[src/rtl/div_unsigned_core_seq_pkg.sv]
// Shared definitions for the sequential divider: default widths and FSM states.
package div_unsigned_core_seq_pkg;

  localparam int DEF_WIDTH = 32;
  localparam int DEF_CNT_W = 6;

  typedef enum logic [1:0] {
    ST_IDLE = 2'd0,
    ST_RUN  = 2'd1,
    ST_FIX  = 2'd2,
    ST_DONE = 2'd3
  } div_state_t;

endpackage

[src/rtl/div_unsigned_core_seq_step.sv]
// One restoring-division step on magnitudes: shift {R,Q} left, trial-subtract |B|,
// keep the difference and set the quotient bit when it does not borrow.
module div_unsigned_core_seq_step #(
  parameter int WIDTH = 32
) (
  input  logic [WIDTH:0]   rem_in,
  input  logic [WIDTH-1:0] quo_in,
  input  logic [WIDTH-1:0] mag_b,
  output logic [WIDTH:0]   rem_out,
  output logic [WIDTH-1:0] quo_out
);

  logic [WIDTH:0]   rem_sh;
  logic [WIDTH-1:0] quo_sh;
  logic [WIDTH+1:0] trial;

  // Shift, trial subtract with an extra top bit that acts as the borrow flag.
  always_comb begin
    rem_sh = {rem_in[WIDTH-1:0], quo_in[WIDTH-1]};
    quo_sh = {quo_in[WIDTH-2:0], 1'b0};
    trial  = {1'b0, rem_sh} - {2'b00, mag_b};
    if (trial[WIDTH+1]) begin
      rem_out = rem_sh;
      quo_out = quo_sh;
    end else begin
      rem_out = trial[WIDTH:0];
      quo_out = {quo_sh[WIDTH-1:1], 1'b1};
    end
  end

endmodule

[src/rtl/div_unsigned_core_seq.sv]
// Sequential signed divider: restoring radix-2 on magnitudes, one quotient bit per
// cycle, sign fix-up in a final cycle. Fixed 33-edge latency from ctrl_DIV to rdy.
module div_unsigned_core_seq
  import div_unsigned_core_seq_pkg::*;
#(
  parameter int WIDTH = DEF_WIDTH,
  parameter int CNT_W = DEF_CNT_W
) (
  input  logic             clock,
  input  logic             reset_n,
  input  logic [WIDTH-1:0] dataA,
  input  logic [WIDTH-1:0] dataB,
  input  logic             ctrl_DIV,
  input  logic             ctrl_MULT,
  output logic [WIDTH-1:0] result,
  output logic             exception,
  output logic             rdy
);

  localparam logic [CNT_W-1:0] ITER_CNT = CNT_W'(WIDTH);
  localparam logic [WIDTH-1:0] INT_MIN  = {1'b1, {(WIDTH-1){1'b0}}};
  localparam logic [WIDTH-1:0] ALL_ONES = {WIDTH{1'b1}};

  div_state_t       state, state_nxt;
  logic [CNT_W-1:0] count;
  logic [CNT_W-1:0] count_inc;
  logic [WIDTH:0]   rem_r;
  logic [WIDTH-1:0] quo_r;
  logic [WIDTH-1:0] mag_b;
  logic             sign_q;
  logic             dz;
  logic             ovf;
  logic [WIDTH-1:0] mag_a_in;
  logic [WIDTH-1:0] mag_b_in;
  logic [WIDTH:0]   rem_step;
  logic [WIDTH-1:0] quo_step;

  // Magnitudes of the incoming operands; INT_MIN maps to 2^(WIDTH-1) unsigned.
  always_comb begin
    mag_a_in  = dataA[WIDTH-1] ? -dataA : dataA;
    mag_b_in  = dataB[WIDTH-1] ? -dataB : dataB;
    count_inc = count + CNT_W'(1);
  end

  div_unsigned_core_seq_step #(.WIDTH(WIDTH)) u_step (
    .rem_in  (rem_r),
    .quo_in  (quo_r),
    .mag_b   (mag_b),
    .rem_out (rem_step),
    .quo_out (quo_step)
  );

  // State register.
  always_ff @(posedge clock or negedge reset_n) begin
    if (!reset_n) state <= ST_IDLE;
    else          state <= state_nxt;
  end

  // Next-state logic: MULT aborts, DIV (re)starts, otherwise walk RUN -> FIX -> DONE.
  // NOTE: state_nxt is defaulted first so every path assigns it and no latch is inferred.
  always_comb begin
    state_nxt = state;
    if (ctrl_MULT) begin
      state_nxt = ST_IDLE;
    end else if (ctrl_DIV) begin
      state_nxt = ST_RUN;
    end else begin
      unique case (state)
        ST_IDLE: state_nxt = ST_IDLE;
        ST_RUN:  if (count_inc == ITER_CNT) state_nxt = ST_FIX;
        ST_FIX:  state_nxt = ST_DONE;
        ST_DONE: state_nxt = ST_IDLE;
        default: state_nxt = ST_IDLE;
      endcase
    end
  end

  // Datapath: operand latch on start, one step per RUN edge, sign/flag fix-up in FIX.
  // NOTE: all registered state uses non-blocking assignments so every flop samples pre-edge values.
  always_ff @(posedge clock or negedge reset_n) begin
    if (!reset_n) begin
      count     <= '0;
      rem_r     <= '0;
      quo_r     <= '0;
      mag_b     <= '0;
      sign_q    <= 1'b0;
      dz        <= 1'b0;
      ovf       <= 1'b0;
      result    <= '0;
      exception <= 1'b0;
      rdy       <= 1'b0;
    end else if (ctrl_MULT) begin
      count     <= '0;
      result    <= '0;
      exception <= 1'b0;
      rdy       <= 1'b0;
    end else if (ctrl_DIV) begin
      count  <= '0;
      rem_r  <= '0;
      quo_r  <= mag_a_in;
      mag_b  <= mag_b_in;
      sign_q <= dataA[WIDTH-1] ^ dataB[WIDTH-1];
      dz     <= (dataB == '0);
      ovf    <= (dataA == INT_MIN) && (dataB == ALL_ONES);
      rdy    <= 1'b0;
    end else begin
      unique case (state)
        ST_RUN: begin
          rem_r <= rem_step;
          quo_r <= quo_step;
          count <= count_inc;
        end
        ST_FIX: begin
          if (ovf)         result <= INT_MIN;
          else if (dz)     result <= '0;
          else if (sign_q) result <= -quo_r;
          else             result <= quo_r;
          exception <= dz | ovf;
          rdy       <= 1'b1;
        end
        ST_DONE: rdy <= 1'b0;
        default: ;
      endcase
    end
  end

endmodule
[config.mk]
export PLATFORM = asap7
export DESIGN_NAME = div_unsigned_core_seq
export DESIGN_NICKNAME = d
export VERILOG_FILES = /design/src/rtl/div_unsigned_core_seq_pkg.sv /design/src/rtl/div_unsigned_core_seq_step.sv /design/src/rtl/div_unsigned_core_seq.sv
export SDC_FILE = /design/constraint.sdc
export NUM_CORES = 1
export LEC_CHECK = 0
export BUFFER_PORTS_ARGS = -buffer_cell BUFx2_ASAP7_75t_R
export CORE_MARGIN = 1
export CORE_UTILIZATION = 40
export CORNER = TC
export DETAILED_ROUTE_END_ITERATION = 8
export GPL_TIMING_DRIVEN = 0
export HOLD_SLACK_MARGIN = 5.0
export PLACE_DENSITY = 0.67
export SLEW_MARGIN = 0
export SYNTH_ARGS = -nofsm -noshare
export SYNTH_HDL_FRONTEND = slang
export SYNTH_SLANG_ARGS = --single-unit
[constraint.sdc]
# times in ps, capacitances in fF
create_clock -name clock -period 610 [get_ports clock]
set_input_delay 91.5 -clock clock [delete_from_list [all_inputs] [get_ports clock]]
set_output_delay 91.5 -clock clock [all_outputs]
set_load 5 [all_outputs]
[asap7_excerpts/config.mk]
# Excerpt of asap7/config.mk
# A value set with ?= is a default, which the design's own settings replace.
export DONT_USE_CELLS          = *x1p*_ASAP7* *xp*_ASAP7*
export DONT_USE_CELLS          += SDF* ICG*
export IO_PLACER_H             ?= M4
export IO_PLACER_V             ?= M5
export MIN_ROUTING_LAYER       ?= M2
export MIN_CLK_ROUTING_LAYER   ?= M4
export MAX_ROUTING_LAYER       ?= M7
[asap7_excerpts/tech.lef]
# Excerpt of asap7/lef/asap7_tech_1x_201209.lef
LAYER M1
  TYPE ROUTING ;
  DIRECTION VERTICAL ;
  PITCH 0.036 ;
  WIDTH 0.018 ;
END M1
LAYER M2
  TYPE ROUTING ;
  DIRECTION HORIZONTAL ;
  WIDTH 0.018 ;
  PITCH 0.045 0.036 ;
END M2
LAYER M3
  TYPE ROUTING ;
  DIRECTION VERTICAL ;
  PITCH 0.036 ;
  WIDTH 0.018 ;
END M3
LAYER M4
  TYPE ROUTING ;
  DIRECTION HORIZONTAL ;
  PITCH 0.048 ;
  WIDTH 0.024 ;
END M4
LAYER M5
  TYPE ROUTING ;
  DIRECTION VERTICAL ;
  PITCH 0.048 ;
  WIDTH 0.024 ;
END M5
LAYER M6
  TYPE ROUTING ;
  DIRECTION HORIZONTAL ;
  PITCH 0.064 ;
  WIDTH 0.032 ;
END M6
LAYER M7
  TYPE ROUTING ;
  DIRECTION VERTICAL ;
  PITCH 0.064 ;
  WIDTH 0.032 ;
  TYPE ROUTING ;
  DIRECTION VERTICAL ;
END M7
# Excerpt of asap7/lef/asap7sc7p5t_28_R_1x_220121a.lef
SITE asap7sc7p5t
  CLASS CORE ;
  SIZE 0.054 BY 0.270 ;
END asap7sc7p5t
[asap7_excerpts/setRC.tcl]
# Excerpt of asap7/setRC.tcl
# Resistance in kohm and capacitance in fF, per um of wire. Final timing uses extracted values instead.
set_layer_rc -layer M2 -resistance 4.62311E-02 -capacitance 1.84542E-01
set_layer_rc -layer M3 -resistance 3.63251E-02 -capacitance 1.53955E-01
set_layer_rc -layer M4 -resistance 2.03083E-02 -capacitance 1.89434E-01
set_layer_rc -layer M5 -resistance 1.93005E-02 -capacitance 1.71593E-01
set_layer_rc -layer M6 -resistance 1.18619E-02 -capacitance 1.76146E-01
set_layer_rc -layer M7 -resistance 1.25311E-02 -capacitance 1.47030E-01
set_wire_rc -signal -resistance 3.23151E-02 -capacitance 1.73323E-01
set_wire_rc -clock -resistance 5.13971E-02 -capacitance 1.44549E-01
[asap7_excerpts/cells.lib]
/* An excerpt, not the whole library; the values are those that the flow read. It holds, for a
   selection of cell families, the type with the most total area after synthesis (run 1). Some cells
   of the worst setup path after layout (run 1) are included. Delay tables are given for some arcs
   of that path, cut to the rows and columns near its slews and loads. Where several tables fit an
   arc's edges, the slowest sets its delay; tables that set no delay on this path are left out.
   Further tables are examples, with their first few index points only. All files have the units and
   conditions of the first. Everything else is left out. */
/* asap7/lib/NLDM/asap7sc7p5t_AO_RVT_TT_nldm_211120.lib.gz */
library (asap7sc7p5t_AO_RVT_TT_nldm_211120) {
  delay_model : table_lookup;
  capacitive_load_unit (1,ff);
  leakage_power_unit : "1pW";
  time_unit : "1ps";
  voltage_unit : "1V";
  nom_temperature : 25;
  nom_voltage : 0.7;
  operating_conditions (PVT_0P7V_25C) {
    process : 1;
    temperature : 25;
    voltage : 0.7;
  }
  lu_table_template (delay_template_7x7_x1) {
    variable_1 : input_net_transition;
    variable_2 : total_output_net_capacitance;
  }
  cell (AO21x1_ASAP7_75t_R) {
    area : 0.08748;
    leakage_power () {
      value : 121.333;
    }
    pin (Y) {
      direction : output;
      function : "(A1 * A2) + (B)";
    }
    pin (A1) {
      direction : input;
      capacitance : 0.556025;
      rise_capacitance : 0.556025;
      fall_capacitance : 0.547479;
    }
    pin (A2) {
      direction : input;
      capacitance : 0.57002;
      rise_capacitance : 0.57002;
      fall_capacitance : 0.56961;
    }
    pin (B) {
      direction : input;
      capacitance : 0.570737;
      rise_capacitance : 0.56451;
      fall_capacitance : 0.570737;
    }
  }
  cell (AOI221x1_ASAP7_75t_R) {
    area : 0.20412;
    pin (Y) {
      direction : output;
      function : "(!A1 * !B1 * !C) + (!A1 * !B2 * !C) + (!A2 * !B1 * !C) + (!A2 * !B2 * !C)";
      timing () {
        related_pin : "B1";
        timing_sense : negative_unate;
        timing_type : combinational;
        when : "(A1 * !A2 * B2 * !C)";
        cell_fall (delay_template_7x7_x1) {
          index_1 ("20, 40, 80");
          index_2 ("2.88, 5.76, 11.52");
          values ( \
            "30.4407, 46.8272, 79.661", \
            "37.066, 53.6244, 86.164", \
            "48.7752, 67.1471, 99.7421" \
          );
        }
      }
    }
    pin (A1) {
      direction : input;
      capacitance : 0.882277;
      rise_capacitance : 0.86557;
      fall_capacitance : 0.882277;
    }
    pin (A2) {
      direction : input;
      capacitance : 0.835462;
      rise_capacitance : 0.826787;
      fall_capacitance : 0.835462;
    }
    pin (B1) {
      direction : input;
      capacitance : 0.88196;
      rise_capacitance : 0.869518;
      fall_capacitance : 0.88196;
    }
    pin (B2) {
      direction : input;
      capacitance : 0.841105;
      rise_capacitance : 0.8349;
      fall_capacitance : 0.841105;
    }
    pin (C) {
      direction : input;
      capacitance : 0.869254;
      rise_capacitance : 0.869254;
      fall_capacitance : 0.868518;
    }
  }
}
/* asap7/lib/NLDM/asap7sc7p5t_INVBUF_RVT_TT_nldm_220122.lib.gz */
library (asap7sc7p5t_INVBUF_RVT_TT_nldm_211120) {
  lu_table_template (delay_template_7x7_x1) {
    variable_1 : input_net_transition;
    variable_2 : total_output_net_capacitance;
  }
  cell (BUFx2_ASAP7_75t_R) {
    area : 0.0729;
    pin (Y) {
      direction : output;
      function : "A";
      timing () {
        related_pin : "A";
        timing_sense : positive_unate;
        timing_type : combinational;
        cell_fall (delay_template_7x7_x1) {
          index_1 ("40, 80, 160");
          index_2 ("11.52, 23.04");
          values ( \
            "48.4234, 67.1997", \
            "57.9234, 76.8625", \
            "71.2342, 90.1515" \
          );
        }
      }
    }
    pin (A) {
      direction : input;
      capacitance : 0.534279;
      rise_capacitance : 0.534279;
      fall_capacitance : 0.53423;
    }
  }
  cell (INVx1_ASAP7_75t_R) {
    area : 0.04374;
    pin (Y) {
      direction : output;
      function : "!A";
      timing () {
        related_pin : "A";
        timing_sense : negative_unate;
        timing_type : combinational;
        cell_rise (delay_template_7x7_x1) {
          index_1 ("40, 80");
          index_2 ("1.44, 2.88");
          values ( \
            "20.6986, 28.2361", \
            "28.1233, 38.7407" \
          );
        }
      }
    }
    pin (A) {
      direction : input;
      capacitance : 0.619928;
      rise_capacitance : 0.619928;
      fall_capacitance : 0.619647;
    }
  }
}
/* asap7/lib/NLDM/asap7sc7p5t_OA_RVT_TT_nldm_211120.lib.gz */
library (asap7sc7p5t_OA_RVT_TT_nldm_211120) {
  lu_table_template (delay_template_7x7_x1) {
    variable_1 : input_net_transition;
    variable_2 : total_output_net_capacitance;
  }
  cell (OA21x2_ASAP7_75t_R) {
    area : 0.10206;
    leakage_power () {
      value : 177.822;
    }
    pin (Y) {
      direction : output;
      function : "(A1 * B) + (A2 * B)";
    }
    pin (A1) {
      direction : input;
      capacitance : 0.554684;
      rise_capacitance : 0.547145;
      fall_capacitance : 0.554684;
    }
    pin (A2) {
      direction : input;
      capacitance : 0.584891;
      rise_capacitance : 0.583924;
      fall_capacitance : 0.584891;
    }
    pin (B) {
      direction : input;
      capacitance : 0.572654;
      rise_capacitance : 0.572654;
      fall_capacitance : 0.565111;
    }
  }
  cell (OAI22x1_ASAP7_75t_R) {
    area : 0.1458;
    pin (Y) {
      direction : output;
      function : "(!A1 * !A2) + (!B1 * !B2)";
      timing () {
        related_pin : "B2";
        timing_sense : negative_unate;
        timing_type : combinational;
        when : "(A1 * A2 * !B1)";
        cell_rise (delay_template_7x7_x1) {
          index_1 ("20, 40, 80");
          index_2 ("5.76, 11.52");
          values ( \
            "36.6555, 59.0206", \
            "43.4451, 65.5019", \
            "56.3287, 79.2469" \
          );
        }
      }
    }
    pin (A1) {
      direction : input;
      capacitance : 1.07027;
      rise_capacitance : 1.05422;
      fall_capacitance : 1.07027;
    }
    pin (A2) {
      direction : input;
      capacitance : 1.2082;
      rise_capacitance : 1.2082;
      fall_capacitance : 1.20629;
    }
    pin (B1) {
      direction : input;
      capacitance : 0.978748;
      rise_capacitance : 0.977069;
      fall_capacitance : 0.978748;
    }
    pin (B2) {
      direction : input;
      capacitance : 1.12179;
      rise_capacitance : 1.12179;
      fall_capacitance : 1.1063;
    }
  }
}
/* asap7/lib/NLDM/asap7sc7p5t_SEQ_RVT_TT_nldm_220123.lib */
library (asap7sc7p5t_SEQ_RVT_TT_nldm_220123) {
  lu_table_template (delay_template_7x7) {
    variable_1 : input_net_transition;
    variable_2 : total_output_net_capacitance;
  }
  power_lut_template (passive_power_template_7x1) {
    variable_1 : input_transition_time;
  }
  cell (DFFASRHQNx1_ASAP7_75t_R) {
    area : 0.37908;
    leakage_power () {
      value : 288.555;
    }
    pin (QN) {
      direction : output;
      function : "IQN";
      timing () {
        related_pin : "CLK";
        timing_sense : non_unate;
        timing_type : rising_edge;
        cell_fall (delay_template_7x7) {
          index_1 ("10, 20, 40");
          index_2 ("5.76, 11.52");
          values ( \
            "82.3745, 103.994", \
            "85.7377, 107.359", \
            "91.4094, 113.046" \
          );
        }
      }
    }
    pin (CLK) {
      direction : input;
      capacitance : 0.462899;
      rise_capacitance : 0.462899;
      fall_capacitance : 0.461096;
      internal_power () {
        when : "(!D * !RESETN * !SETN * !QN)";
        rise_power (passive_power_template_7x1) {
          index_1 ("5, 10, 20");
          values ( \
            "0.267014, 0.264108, 0.259228" \
          );
        }
      }
    }
    pin (D) {
      direction : input;
      capacitance : 0.561679;
      rise_capacitance : 0.561679;
      fall_capacitance : 0.558755;
    }
    pin (RESETN) {
      direction : input;
      capacitance : 0.73979;
      rise_capacitance : 0.73979;
      fall_capacitance : 0.737324;
    }
    pin (SETN) {
      direction : input;
      capacitance : 1.07945;
      rise_capacitance : 1.07724;
      fall_capacitance : 1.07945;
    }
    ff (IQN,IQNN) {
      clear : "!SETN";
      clocked_on : "CLK";
      next_state : "!D";
      preset : "!RESETN";
    }
  }
}
/* asap7/lib/NLDM/asap7sc7p5t_SIMPLE_RVT_TT_nldm_211120.lib.gz */
library (asap7sc7p5t_SIMPLE_RVT_TT_nldm_211120) {
  lu_table_template (delay_template_7x7_x1) {
    variable_1 : input_net_transition;
    variable_2 : total_output_net_capacitance;
  }
  cell (NOR2x1_ASAP7_75t_R) {
    area : 0.08748;
    pin (Y) {
      direction : output;
      function : "(!A * !B)";
      timing () {
        related_pin : "A";
        timing_sense : negative_unate;
        timing_type : combinational;
        cell_fall (delay_template_7x7_x1) {
          index_1 ("80, 160, 320");
          index_2 ("2.88, 5.76, 11.52");
          values ( \
            "37.7984, 50.833, 71.2877", \
            "51.2644, 69.1063, 96.1583", \
            "69.6452, 93.8672, 130.264" \
          );
        }
      }
    }
    pin (A) {
      direction : input;
      capacitance : 1.00136;
      rise_capacitance : 0.963743;
      fall_capacitance : 1.00136;
    }
    pin (B) {
      direction : input;
      capacitance : 1.01718;
      rise_capacitance : 1.01718;
      fall_capacitance : 1.01471;
    }
  }
  cell (OR3x1_ASAP7_75t_R) {
    area : 0.08748;
    pin (Y) {
      direction : output;
      function : "(A) + (B) + (C)";
      timing () {
        related_pin : "A";
        timing_sense : positive_unate;
        timing_type : combinational;
        cell_rise (delay_template_7x7_x1) {
          index_1 ("10, 20, 40");
          index_2 ("0.72, 1.44");
          values ( \
            "14.9804, 18.0349", \
            "17.8554, 20.9173", \
            "21.6362, 24.7738" \
          );
        }
      }
    }
    pin (A) {
      direction : input;
      capacitance : 0.591509;
      rise_capacitance : 0.591509;
      fall_capacitance : 0.589412;
    }
    pin (B) {
      direction : input;
      capacitance : 0.553062;
      rise_capacitance : 0.541743;
      fall_capacitance : 0.553062;
    }
    pin (C) {
      direction : input;
      capacitance : 0.553348;
      rise_capacitance : 0.540973;
      fall_capacitance : 0.553348;
    }
  }
  cell (XNOR2x2_ASAP7_75t_R) {
    area : 0.16038;
    leakage_power () {
      value : 236.537;
    }
    pin (Y) {
      direction : output;
      function : "(A * B) + (!A * !B)";
    }
    pin (A) {
      direction : input;
      capacitance : 0.972655;
      rise_capacitance : 0.968393;
      fall_capacitance : 0.972655;
    }
    pin (B) {
      direction : input;
      capacitance : 0.940348;
      rise_capacitance : 0.940348;
      fall_capacitance : 0.83577;
    }
  }
}
* Yosys cells after proc, flatten, opt, wreduce, memory -nomap -nowiden
Cells that the tools add are included.
** Storage, ports and cells
- Register bits :: 141
** Operators by class
- Bitwise gates (word level) :: 3
- Multiplexer cells :: 27
- $add $sub $neg :: 5
- Eq/ne operators :: 8
- Reduce and logical (&&, ||, !) cells :: 11
** Operators by type and width (number)
- $mux 32 :: 13
- $neg 32->32 :: 3
- $eq 32x32->1 const B :: 2
- $sub 33x32->34 :: 1
- $logic_not 32->1 :: 1
- $mux 6 :: 3
- $add 6x1->6 const B :: 1
- $eq 6x6->1 const B :: 1
- $mux 1 :: 6
- $mux 2 :: 3
- $pmux 2 s3 :: 1
- $reduce_and 2->1 :: 3
- $eq 2x2->1 const B :: 2
- $ne 4x4->1 const B :: 1
- $reduce_bool 2->1 :: 2
- $reduce_bool 4->1 :: 1
- $reduce_bool 3->1 :: 1
- $eq 2x1->1 const B :: 1
- $logic_not 2->1 :: 1
- $ne 2x1->1 const B :: 1
- $pmux 1 s2 :: 1
- $reduce_or 2->1 :: 1
- $logic_and 1x1->1 :: 1
- $not 1->1 :: 1
- 2 further kinds :: 2

* Logic depth before layout (Yosys ltp)
Gate-level depths: netlist (run 1).
- Word-level depth :: 7
- Gate-level depth with buffers :: 13
- Depth with buffers taken out :: 13

* Cells and area by module
A second synthesis (run 1) with hierarchy kept.
** Second synthesis, totals
- Cells, all modules :: 1408
- Area, all modules :: 184.641 um2
** By module, submodules not included
- div_unsigned_core_seq :: cells an instance 924, instances 1, seq. area each 53.829 um2, area an instance 131.964 um2
- div_unsigned_core_seq_step :: cells an instance 484, instances 1, seq. area each 0.000 um2, area an instance 52.678 um2

* Worst setup path before layout (run 1)
No wires, ideal clock.
- Path type :: input to register
- From :: input dataB[4]
- To :: register mag_b[30]
- Path slack :: 92.7 ps
- Required time :: 591.2 ps
- Stages :: 10
- Arrival :: 498.5 ps
- Cells stage by stage :: OR5x1 -> OR4x1 -> OR5x1 -> OR2x2 -> OR4x1 -> OR2x2 -> OR3x1 -> OA21x2 -> XOR2x2 -> OA21x2
** On the way
- Word-level cells in the longest chain between the ends :: 2
** RTL lines
- start, declared :: RTL line div_unsigned_core_seq.sv:12 : input logic [WIDTH-1:0] dataB,
- $neg 32->32 :: RTL line div_unsigned_core_seq.sv:41 : mag_b_in = dataB[WIDTH-1] ? -dataB : dataB;
- $mux 32 :: RTL line div_unsigned_core_seq.sv:41
- end signal, assigned :: RTL line div_unsigned_core_seq.sv:101 : mag_b <= mag_b_in;
- end, declared :: RTL line div_unsigned_core_seq.sv:29 : logic [WIDTH-1:0] mag_b;
Every way passes these cells.
A chain may end at the register's enable or synchronous reset.

* Final worst setup path (run 1)
- From :: register quo_r[31]
- To :: register rem_r[20]
** On the way
- Word-level cells in the longest chain between the ends :: 4
** RTL lines
- start, declared :: RTL line div_unsigned_core_seq.sv:28 : logic [WIDTH-1:0] quo_r;
- start signal, assigned :: RTL line div_unsigned_core_seq.sv:100 : quo_r <= mag_a_in;
- start signal, assigned :: RTL line div_unsigned_core_seq.sv:110 : quo_r <= quo_step;
- $sub 33x32->34 :: RTL line div_unsigned_core_seq_step.sv:21 : trial = {1'b0, rem_sh} - {2'b00, mag_b};
- $mux 32 :: RTL line div_unsigned_core_seq_step.sv:22 : if (trial[WIDTH+1]) begin
- $mux 32 :: RTL line div_unsigned_core_seq.sv:107 : unique case (state)
- $mux 32 :: RTL line div_unsigned_core_seq.sv:97 : end else if (ctrl_DIV) begin
- end signal, assigned :: RTL line div_unsigned_core_seq.sv:109 : rem_r <= rem_step;
- end, declared :: RTL line div_unsigned_core_seq.sv:27 : logic [WIDTH:0] rem_r;
Every way passes these cells. The select of a mux whose other input is x is not followed.

* The excerpt's cells in the synthesized netlist (run 1)
** Instances and area
- DFFASRHQNx1 :: number 141, area of all instances 53.450 um2
- XNOR2x2 :: number 112, area of all instances 17.963 um2
- AO21x1 :: number 105, area of all instances 9.185 um2
- OA21x2 :: number 63, area of all instances 6.430 um2
- OAI22x1 :: number 35, area of all instances 5.103 um2
- INVx1 :: number 114, area of all instances 4.986 um2
- BUFx2 :: number 59, area of all instances 4.301 um2
- OR3x1 :: number 49, area of all instances 4.287 um2
- NOR2x1 :: number 16, area of all instances 1.400 um2
- AOI221x1 :: number 2, area of all instances 0.408 um2
- types not in the excerpt (25) :: number 478, area of all instances 52.298 um2
- total :: number 1174, area of all instances 159.811 um2

* Worst setup path after layout (run 1), arc by arc
With extracted wires. A load is pins plus wire; the timer also models wire resistance, so a delay can differ from the table's value at that load.
** Start of the path
- Path type :: register to register
- Clock arrival at the launching flip-flop :: 85.4 ps
** Arcs
- DFFASRHQNx1 :: pins CLK to QN, transitions rise to fall, input wire delay 0.0 ps, slew at the input 15.8 ps, load capacitance 6.34 fF, cell delay 86.0 ps
- INVx1 :: pins A to Y, transitions fall to rise, input wire delay 1.7 ps, slew at the input 62.2 ps, load capacitance 2.09 fF, cell delay 29.0 ps
- OA31x2 :: pins A1 to Y, transitions rise to rise, input wire delay 0.1 ps, slew at the input 34.3 ps, load capacitance 2.29 fF, cell delay 39.2 ps
- OA31x2 :: pins A3 to Y, transitions rise to rise, input wire delay 0.2 ps, slew at the input 17.4 ps, load capacitance 2.60 fF, cell delay 31.6 ps
- OR3x1 :: pins A to Y, transitions rise to rise, input wire delay 0.3 ps, slew at the input 18.7 ps, load capacitance 0.61 fF, cell delay 17.0 ps
- OA211x2 :: pins C to Y, transitions rise to rise, input wire delay 0.0 ps, slew at the input 9.2 ps, load capacitance 5.18 fF, cell delay 37.0 ps
- AOI221x1 :: pins B1 to Y, transitions rise to fall, input wire delay 1.8 ps, slew at the input 32.3 ps, load capacitance 4.77 fF, cell delay 45.0 ps
- OAI22x1 :: pins B2 to Y, transitions fall to rise, input wire delay 0.9 ps, slew at the input 73.4 ps, load capacitance 7.45 fF, cell delay 59.4 ps
- NOR2x1 :: pins A to Y, transitions rise to fall, input wire delay 4.0 ps, slew at the input 88.0 ps, load capacitance 8.17 fF, cell delay 61.1 ps
- BUFx2 :: pins A to Y, transitions fall to fall, input wire delay 1.2 ps, slew at the input 76.4 ps, load capacitance 16.38 fF, cell delay 63.2 ps
- OAI21x1 :: pins A1 to Y, transitions fall to rise, input wire delay 2.8 ps, slew at the input 65.8 ps, load capacitance 0.82 fF, cell delay 24.1 ps
- AO32x1 :: pins A3 to Y, transitions rise to rise, input wire delay 0.1 ps, slew at the input 26.9 ps, load capacitance 0.67 fF, cell delay 26.5 ps
** End of the path
- Arrival :: 617.8 ps
- Required time :: 675.0 ps
- Path slack :: 57.2 ps

==> results of run 1 <==
cells by family after synthesis:
logic type	synth area share
AO/OA/AOI/OAI	0.255
XOR/XNOR	0.136
adder cells (fa/ha/maj)	0.0193
buffers and inverters	0.0581
flip-flops	0.334
other	0.000274
AND/OR/NAND/NOR	0.196
worst min-delay path by stage:
stage                     from    endpoint  slack [ps]  cells after the start
finish                 reset_n    mag_b[1]          23                      2
global route           reset_n    mag_b[1]          20                      2
CTS                    reset_n    mag_b[1]          18                      2
detailed placement  result[13]  result[13]          57                      1
global placement    result[10]  result[10]          57                      1
floorplan            exception   exception          55                      1
cell type report:
type / count / area, um^2 / area share
Tap cell: 146 / 4.26 / 0.0231
Inverter: 114 / 4.99 / 0.0270
Clock inverter: 12 / 1.85 / 0.0100
Multi-Input combinational cell: 859 / 97.0 / 0.526
Buffer: 59 / 4.30 / 0.0233
Sequential cell: 141 / 53.5 / 0.290
Tie cell: 141 / 6.17 / 0.0334
Timing Repair Buffer: 100 / 8.41 / 0.0456
Clock buffer: 20 / 3.95 / 0.0214
cells in the mapped netlist (all sizes together), types with 9 or more instances:
cell type	instances
AND2	70
AO22	10
OA211	35
AND4	21
OA21	63
AO32	28
XOR2	24
OAI22	35
OR4	13
INV	114
AOI21	25
AO221	13
DFFASRHQN	141
AOI211	9
AND3	50
AO21	105
OAI21	29
OR3	49
NAND3	10
NOR2	16
BUF	59
XNOR2	112
MAJ	22
NAND2	73
OR2	25
state kept, by name, summed over array words and instances, names as in the netlist:
| name | count |
|---|---|
| count | 6 |
| sign_q | 1 |
| quo_r | 32 |
| rdy | 1 |
| dz | 1 |
| result | 32 |
| state | 2 |
| exception | 1 |
| rem_r | 32 |
| mag_b | 32 |
| ovf | 1 |
metrics by stage:
stage	utilization	setup slack [ps]	cell area (um^2)	total power, mW
after floorplan	-	92.7	166	0.444
after global placement	0.451	47.9	177	0.488
after detailed placement	0.455	47.0	179	0.492
after CTS	0.470	61.2	184	0.762
after global routing	0.470	39.0	184	0.784
final	0.470	57.2	184	0.760
where the power goes:
group / internal (mW) / switching [mW] / leakage (nW)
Combinational: 0.124 / 0.113 / 110
Clock: 0.145 / 0.125 / 7.39
Sequential: 0.216 / 0.0360 / 22.5
Total: 0.486 / 0.273 / 139
per-layer routing:
layer  GRT usage  part of all wire
M2         0.232              0.40
M3         0.187              0.49
M4        0.0178             0.083
M5        0.0227             0.028
M6             0                 0
M7             0                 0
==> summary.txt, run 1 <==
Yosys
  – Synth top area share: 0.334
  – Synth area leaders: DFFASRHQNx1, XNOR2x2, AO21x1, OA21x2, NAND2x1
  – Distinct cells, synth: 35
  – Yosys synthesis warning count: 1
  – Sequential fraction of the synthesis area: 0.334
  – Mapped Area: 160 um^2
  – Ys flop type: DFFASRHQNx1
  – Seq cells post-synth: 141
  – Cell accounting for the most synthesized area: DFFASRHQNx1
  – Post-Syn Instances: 1174
  – Ys async rst share: 1.00
  – Avg Cell Area, Syn: 0.136 um^2

STA
  – Slew HR: 0.617
  – Post-layout min period: 553 ps
  – Hold slack: 23.4 ps
  – Setup Skew: 7.51 ps
  – Final worst-path cycle share: 0.906
  – Setup repair after global routing missed its margin: false
  – Setup violators final: 0
  – Final slew viol count: 0
  – F_max: 1.81 GHz
  – Post-route setup TNS: 0 ps
  – Endpoints failing hold: 0
  – Worst Tran Pin Value: 123 ps

Floorplanning
  – # IOs: 102
  – Die Area: 483 um^2
  – Die W: 22.0 um
  – Die H: 22.0 um
  – FP Rows: 73
  – Area of the core: 393 um^2
  – Initial Utilization: 0.407

Setup path
  – CP Launch Point: quo_r[31]
  – Worst path slowest cell: DFFASRHQNx1
  – Critical-path cell list: INVx1, OA31x2, OA31x2, OR3x1, OA211x2, AOI221x1, OAI22x1, NOR2x1, BUFx2, OAI21x1, AO32x1
  – Crit path depth: 11
  – RR Endpoint: rem_r[20]
  – CP Capture Type: flop
  – Req. time, crit path: 675 ps
  – Cell mode on critical path: OA31x2
  – Reg-to-reg critical path startpoint: quo_r[31]
  – Startpoint Class: flop
  – FF-to-FF setup slack: 57 ps
  – CP bufs+invs: 2
  – Max incr delay on CP: 86 ps
  – Setup crit end: rem_r[20]
  – CP max FO: 10
  – Crit path kind: flop to flop
  – Cells on worst reg2reg path: 11
  – Top Family by Delay on Critical Path: compound AO/OA/AOI/OAI gates
  – Crit path DAT: 618 ps

GRT
  – Gr ovfl total: 0
  – Largest net degree at the start of global routing: 54
  – First-pass GRT wire length: 5800 um
  – Overall routing resource usage: 0.0941
  – Vias in the first global route: 10800

Final layout
  – Layout net count: 1502
  – Share of layout cells above drive strength 1: 0.378
  – Fillers: 2004
  – Area Growth Syn to Fin: 15.4%
  – Commonest cells after routing, fill and taps aside: BUFx2, DFFASRHQNx1, TIEHIx1, INVx1, XNOR2x2
  – Finished Layout Cells: 1592
  – # diodes: 0
  – Leading cell type in the layout, fill and taps excluded: BUFx2

Job
  – Max Cap Viol: 0

Drt
  – First drt pass iteration count: 4
  – Routed WL: 3770 um
  – Vias: 12300
  – Wl on M2: 1510 um
  – Drt wl/cell: 2.37 um
  – Antenna-violating nets left: 0
  – Vias/cell: 7.70
  – M3 WL post-DR: 1840 um
  – Iter 0 DRT Violations: 341
  – Remaining DRCs: 0
  – M4 WL: 313 um

CTS
  – Total CTS buffers: 17
  – Setup Fix Bufs, Post-CTS: 0
  – Clock Path Buffers: 2
  – Clock sink count: 141
  – Htree depth: 4
  – Clk root buf: BUFx4
  – Post-CTS Hold Buffers: 0
  – CTS tree: built
  – Worst skew pair latency: 88 ps
  – Worst-path clk slew: 17 ps
  – CTS-repair resized insts: 0

Hold path
  – Tightest Hold Check Type: primary input to async pin

Run status
  – Status: finished clean

Power
  – Maximum VDD drop: 1.87 mV
  – Power per Cell Area: 4120 mW/mm^2
  – LEAKAGE: 139 nW

Place
  – Placed Cells: 1560
  – Placer's final routability congestion estimate: 0.601
  – Dpl hpwl: 2990 um
  – Buffers added on ports: 97
(Power assumes the default switching activity.)
==> run 2: changes to the inputs <==
CORE_UTILIZATION = 57   (was 40)
PLACE_DENSITY = 0.86   (was 0.67)
==> summary.txt, run 2 (synthesized netlist as in run 1, its figures left out) <==
Power
  – Clk pwr share: 0.355 (about the same)
  – Part of the power in registers: 0.333 (about the same)
  – Power per Cell Area: 4150 mW/mm^2 (+0.72%)
  – Net switching power figure: 0.267 mW (-2.4%)
  – Maximum VDD drop: 2.64 mV (+41%)
  – LEAKAGE: 139 nW (-0.50%)
  – Switching Share: 0.352 (-0.00761)
  – Comb power frac: 0.312 (about the same)
  – Internal power: 0.491 mW (+0.94%)

Final layout
  – Area occupied by multi-input gates: 97.0 um^2 (unchanged)
  – Final Cell Area: 183 um^2 (-0.96%)
  – Area Growth Syn to Fin: 14.3%
  – Share of layout cells above drive strength 1: 0.378 (-0.000430)
  – Layout net count: 1501 (-0.067%)
  – # diodes: 0 (unchanged)
  – Leading cell type in the layout, fill and taps excluded: BUFx2
  – Fillers: 1418 (-29%)
  – Finished Layout Cells: 1567 (-1.6%)
  – Register area: 53.5 um^2 (unchanged)
  – Commonest cells after routing, fill and taps aside: BUFx2, DFFASRHQNx1, TIEHIx1, INVx1, XNOR2x2

Place
  – Post-DP Area: 177 um^2 (-0.64%)
  – Buffers added on ports: 97 (unchanged)
  – Dpl hpwl: 2830 um (-5.3%)
  – Placed Cells: 1535 (-1.6%)
  – Placer's final routability congestion estimate: 0.630 (+5.0%)

STA
  – Setup repair after global routing missed its margin: false
  – Slew HR: 0.642 (+0.0250)
  – Hold slack: 13.7 ps (-9.69 ps)
  – Endpoints failing hold: 0 (unchanged)
  – Setup Skew: 7.70 ps (+0.186 ps)
  – Final worst-path cycle share: 0.904 (-0.00262)
  – F_max: 1.81 GHz (+0.29%)
  – Worst Tran Pin Value: 115 ps (-8.00 ps)
  – Post-layout min period: 551 ps (-1.60 ps)
  – Post-route setup TNS: 0 ps (unchanged)
  – Final slew viol count: 0 (unchanged)
  – Setup violators final: 0 (unchanged)

Setup path
  – Top Family by Delay on Critical Path: compound AO/OA/AOI/OAI gates
  – Startpoint Class: flop
  – Worst path slowest cell: DFFASRHQNx1
  – Critical-path cell list: INVx1, OA31x2, OA31x2, OR3x1, OA211x2, AOI221x1, OAI22x1, NOR2x1, BUFx2, OAI21x1, AO32x1
  – CP Capture Type: flop
  – Req. time, crit path: 675 ps (about the same)
  – CP max FO: 10 (unchanged)
  – Crit path kind: flop to flop
  – Cell mode on critical path: OA31x2
  – CP bufs+invs: 2 (unchanged)
  – Max incr delay on CP: 83 ps (-3 ps)
  – Crit path DAT: 616 ps (about the same)

Drt
  – Vias: 12400 (+1.0%)
  – Antenna-violating nets left: 0 (unchanged)
  – Routed WL: 3610 um (-4.2%)
  – Drt wl/cell: 2.31 um (-2.7%)
  – Vias/cell: 7.90 (+2.6%)
  – Iter 0 DRT Violations: 333 (-2.3%)
  – First drt pass iteration count: 4 (unchanged)
  – Remaining DRCs: 0 (unchanged)

Floorplanning
  – # IOs: 102 (unchanged)
  – Die Area: 351 um^2 (-27%)
  – FP Rows: 61 (-16%)
  – Die H: 18.7 um (-15%)
  – Initial Utilization: 0.582 (+0.175)
  – Die W: 18.7 um (-15%)
  – Area of the core: 275 um^2 (-30%)

CTS
  – Total CTS buffers: 17 (unchanged)
  – Clk root buf: BUFx4
  – Worst skew pair latency: 88 ps (about the same)
  – Worst-path clk slew: 16 ps (about the same)
  – Setup Fix Bufs, Post-CTS: 0 (unchanged)
  – CTS-repair resized insts: 0 (unchanged)
  – Clock sink count: 141 (unchanged)
  – Htree depth: 4 (unchanged)
  – Clock Path Buffers: 2 (unchanged)
  – CTS tree: built
  – Post-CTS Hold Buffers: 0 (unchanged)

GRT
  – Largest net degree at the start of global routing: 59 (+9.3%)
  – Overall routing resource usage: 0.126 (+0.0316)
  – Gr ovfl total: 0 (unchanged)
  – First-pass GRT wire length: 5600 um (-3.4%)
  – Vias in the first global route: 11200 (+3.3%)

Hold path
  – Tightest Hold Check Type: primary input to async pin

Job
  – Max Cap Viol: 0 (unchanged)

Run status
  – Status: finished clean
==> run 2: cell types whose count changed in the layout (fill, tap and decap cells not counted) <==
cell          previous run  this run
BUFx2                  155       156
CKINVDCx5p33             2         0
BUFx24                   3         2
INVx4                    2         3
BUFx10                  18        19
CKINVDCx6p67             1         0
==> run 2: final timing paths <==
check | slack [ps] | endpoint | cells past startpoint | start
min in group clock | 33 | quo_r[0] | 3 | dataA[0]
max in group asynchronous | 441 | result[8] | 3 | reset_n
setup / recovery | 59 | rem_r[22] | 11 | quo_r[31]
setup reg to reg | 59 | rem_r[22] | 11 | quo_r[31]
hold reg to reg | 56 | exception | 1 | exception
hold / removal | 14 | mag_b[8] | 1 | reset_n
==> run 2: power by group through the flow <==
stage | clock network [mW] | registers (mW) | logic, mW
finish | 0.269 | 0.252 | 0.236
global route | 0.279 | 0.254 | 0.246
CTS | 0.270 | 0.251 | 0.234
detailed placement | 0 | 0.256 | 0.234
global placement | 0 | 0.256 | 0.229
floorplan | 0 | 0.249 | 0.195
==> run 2: routing by layer <==
layer  part of all wire  routed length [um]  track usage  vias up
M1                    -                   -            -     4509
M2                 0.34                1230        0.298     6719
M3                 0.48                1740        0.250     1029
M4                 0.14                 511       0.0357      122
M5                0.038                 137       0.0347        0
M6                    0                   0            0        0
M7                    0                   0            0        -
==> run 2: layout make-up <==
cell class,count,share of cell area
inverters,114,0.0273
plain buffers,59,0.0235
multi-input cells,859,0.531
well taps,122,0.0195
repair buffers,99,0.0437
clock buffers,22,0.0231
tie cells,141,0.0338
clock inverters,10,0.00519
flip-flops and latches,141,0.293
==> run 2: through the flow <==
step | setup WS, ps | total power, mW | utilization
6_report | 58.8 | 0.758 | 0.665
5_1_grt | 48.9 | 0.778 | 0.665
4_1_cts | 74.1 | 0.756 | 0.665
3_5_place_dp | 35.7 | 0.489 | 0.646
3_3_place_gp | 41.4 | 0.484 | 0.642
2_1_floorplan | 92.7 | 0.444 | -
==> run 2: worst register-to-register path: stages (launching register included) <==
cell	delay, ps
DFFASRHQNx1	83
INVx1	30
OA31x2	39
OA31x2	34
OR3x1	18
OA211x2	37
AOI221x1	48
OAI22x1	61
NOR2x1	64
BUFx2	61
OAI21x1	28
AO32x1	28
==> run 3: changes to the inputs <==
REMOVE_ABC_BUFFERS = 1   (was default)
==> summary.txt, run 3 (synthesized netlist as in run 1, its figures left out) <==
Run status
  – Status: finished clean

Power
  – Power per Cell Area: 4160 mW/mm^2 (+0.19%)
  – Final Power: 0.759 mW (+0.21%)
  – Maximum VDD drop: 2.87 mV (+8.5%)
  – LEAKAGE: 140 nW (+0.57%)

Drt
  – Wl on M2: 1100 um (-10%)
  – Iter 0 DRT Violations: 386 (+16%)
  – Vias/cell: 7.90 (about the same)
  – M4 WL: 426 um (-17%)
  – Antenna-violating nets left: 0 (unchanged)
  – Remaining DRCs: 0 (unchanged)
  – Drt wl/cell: 2.23 um (-3.1%)
  – M3 WL post-DR: 1760 um (+1.3%)
  – Vias: 12000 (-2.7%)
  – First drt pass iteration count: 4 (unchanged)
  – Routed WL: 3410 um (-5.7%)

STA
  – Final worst-path cycle share: 0.942 (+0.0380)
  – Setup repair after global routing missed its margin: false
  – Post-layout min period: 574 ps (+23.2 ps)
  – Slew HR: 0.118 (-0.524)
  – Endpoints failing hold: 0 (unchanged)
  – Worst Tran Pin Value: 282 ps (+168 ps)
  – Hold slack: 13.6 ps (-0.153 ps)
  – Setup Skew: 7.31 ps (-0.385 ps)
  – Final slew viol count: 0 (unchanged)
  – Setup violators final: 0 (unchanged)
  – F_max: 1.74 GHz (-4.0%)
  – Post-route setup TNS: 0 ps (unchanged)

CTS
  – CTS-repair resized insts: 0 (unchanged)
  – Htree depth: 4 (unchanged)
  – Setup Fix Bufs, Post-CTS: 0 (unchanged)
  – Clock sink count: 141 (unchanged)
  – Worst-path clk slew: 19 ps (+2 ps)
  – CTS tree: built
  – Worst skew pair latency: 88 ps (about the same)
  – Post-CTS Hold Buffers: 0 (unchanged)
  – Total CTS buffers: 17 (unchanged)
  – Clk root buf: BUFx4
  – Clock Path Buffers: 2 (unchanged)

Setup path
  – Cells on worst reg2reg path: 12 (+1)
  – Critical-path cell list: INVx1, OA211x2, OR4x1, OR3x1, OA211x2, AOI221x1, OAI22x1, NOR2x1, BUFx10, BUFx10, OR3x1, AO32x1
  – CP Capture Type: flop
  – Startpoint Class: flop
  – Max incr delay on CP: 73 ps (-10 ps)
  – CP max FO: 17 (+7)
  – Crit path kind: flop to flop
  – Req. time, crit path: 673 ps (-2 ps)
  – Worst path slowest cell: DFFASRHQNx1
  – Crit path DAT: 638 ps (+21 ps)

Job
  – Max Cap Viol: 0 (unchanged)

Floorplanning
  – FP Rows: 61 (unchanged)
  – Area of the core: 275 um^2 (unchanged)
  – Initial Utilization: 0.582 (unchanged)
  – Die Area: 351 um^2 (unchanged)
  – Die H: 18.7 um (unchanged)
  – # IOs: 102 (unchanged)
  – Die W: 18.7 um (unchanged)

Place
  – Placer's final routability congestion estimate: 0.587 (-6.8%)
  – Placed Cells: 1493 (-2.7%)
  – Dpl hpwl: 2500 um (-12%)
  – Buffers added on ports: 101 (+4.1%)

Final layout
  – Commonest cells after routing, fill and taps aside: DFFASRHQNx1, TIEHIx1, INVx1, XNOR2x2, AO21x1
  – Finished Core Util: 0.665 (about the same)
  – Fillers: 1310 (-7.6%)
  – Area Growth Syn to Fin: 14.3% (about the same)
  – Share of layout cells above drive strength 1: 0.361 (-0.0165)
  – Layout net count: 1459 (-2.8%)
  – # diodes: 0 (unchanged)
  – Finished Layout Cells: 1525 (-2.7%)

GRT
  – Vias in the first global route: 11100 (-1.1%)
  – Overall routing resource usage: 0.118 (-0.00782)
  – Largest net degree at the start of global routing: 55 (-6.8%)
  – First-pass GRT wire length: 5410 um (-3.5%)
  – Gr ovfl total: 0 (unchanged)

Hold path
  – Tightest Hold Check Type: primary input to async pin
run 3: cell count changes in the layout (fill, tap and decap cells not counted), moves of 3 or more:
cell | before | now
INVx5 | 3 | 0
BUFx2 | 156 | 100
BUFx6f | 0 | 8
INVx8 | 0 | 3
BUFx16f | 0 | 3
CKINVDCx8 | 0 | 3
run 3: path summary, 6_finish.rpt:
kind / from / to / slack [ps]
worst max-delay path: rem_r[4] / rem_r[27] / 36
worst min-delay path: reset_n / mag_b[14] / 14
worst max register to register: rem_r[4] / rem_r[27] / 36
worst min register to register: result[12] / result[12] / 56
max in group asynchronous: reset_n / result[15] / 481
min in group clock: dataA[0] / quo_r[0] / 32
run 3: stage by stage:
stage	area, um^2	setup WS (ps)
3_5_place_dp	176	20.6
5_1_grt	183	26.0
4_1_cts	183	45.2
6_report	183	35.6
3_3_place_gp	173	-129
2_1_floorplan	162	53.9
run 3: layer usage:
| metal | track usage | share of wire | up-vias |
|---|---|---|---|
| M1 | - | - | 4425 |
| M2 | 0.267 | 0.32 | 6565 |
| M3 | 0.255 | 0.52 | 942 |
| M4 | 0.0222 | 0.13 | 114 |
| M5 | 0.0299 | 0.035 | 0 |
| M6 | 0 | 0 | 0 |
| M7 | 0 | 0 | - |
run 3: layout make-up:
cell class,count,area [um^2],share of cell area
flip-flops and latches,141,53.5,0.293
clock buffers,17,3.37,0.0184
tie cells,141,6.17,0.0338
multi-input cells,859,97.1,0.531
clock inverters,15,3.27,0.0179
well taps,122,3.56,0.0195
inverters,114,5.00,0.0274
repair buffers,116,10.8,0.0591
run 3: power by group:
group          switching, mW  total, mW  internal (mW)
registers             0.0394      0.256          0.216
clock network          0.142      0.277          0.135
logic                  0.103      0.226          0.123
run 3: worst max-delay path: cells and delay by family (launching register included):
kind,cells,cell delay (ps)
compound gates,5,211
flops,1,73
simple gates,4,149
buf+inv,3,106
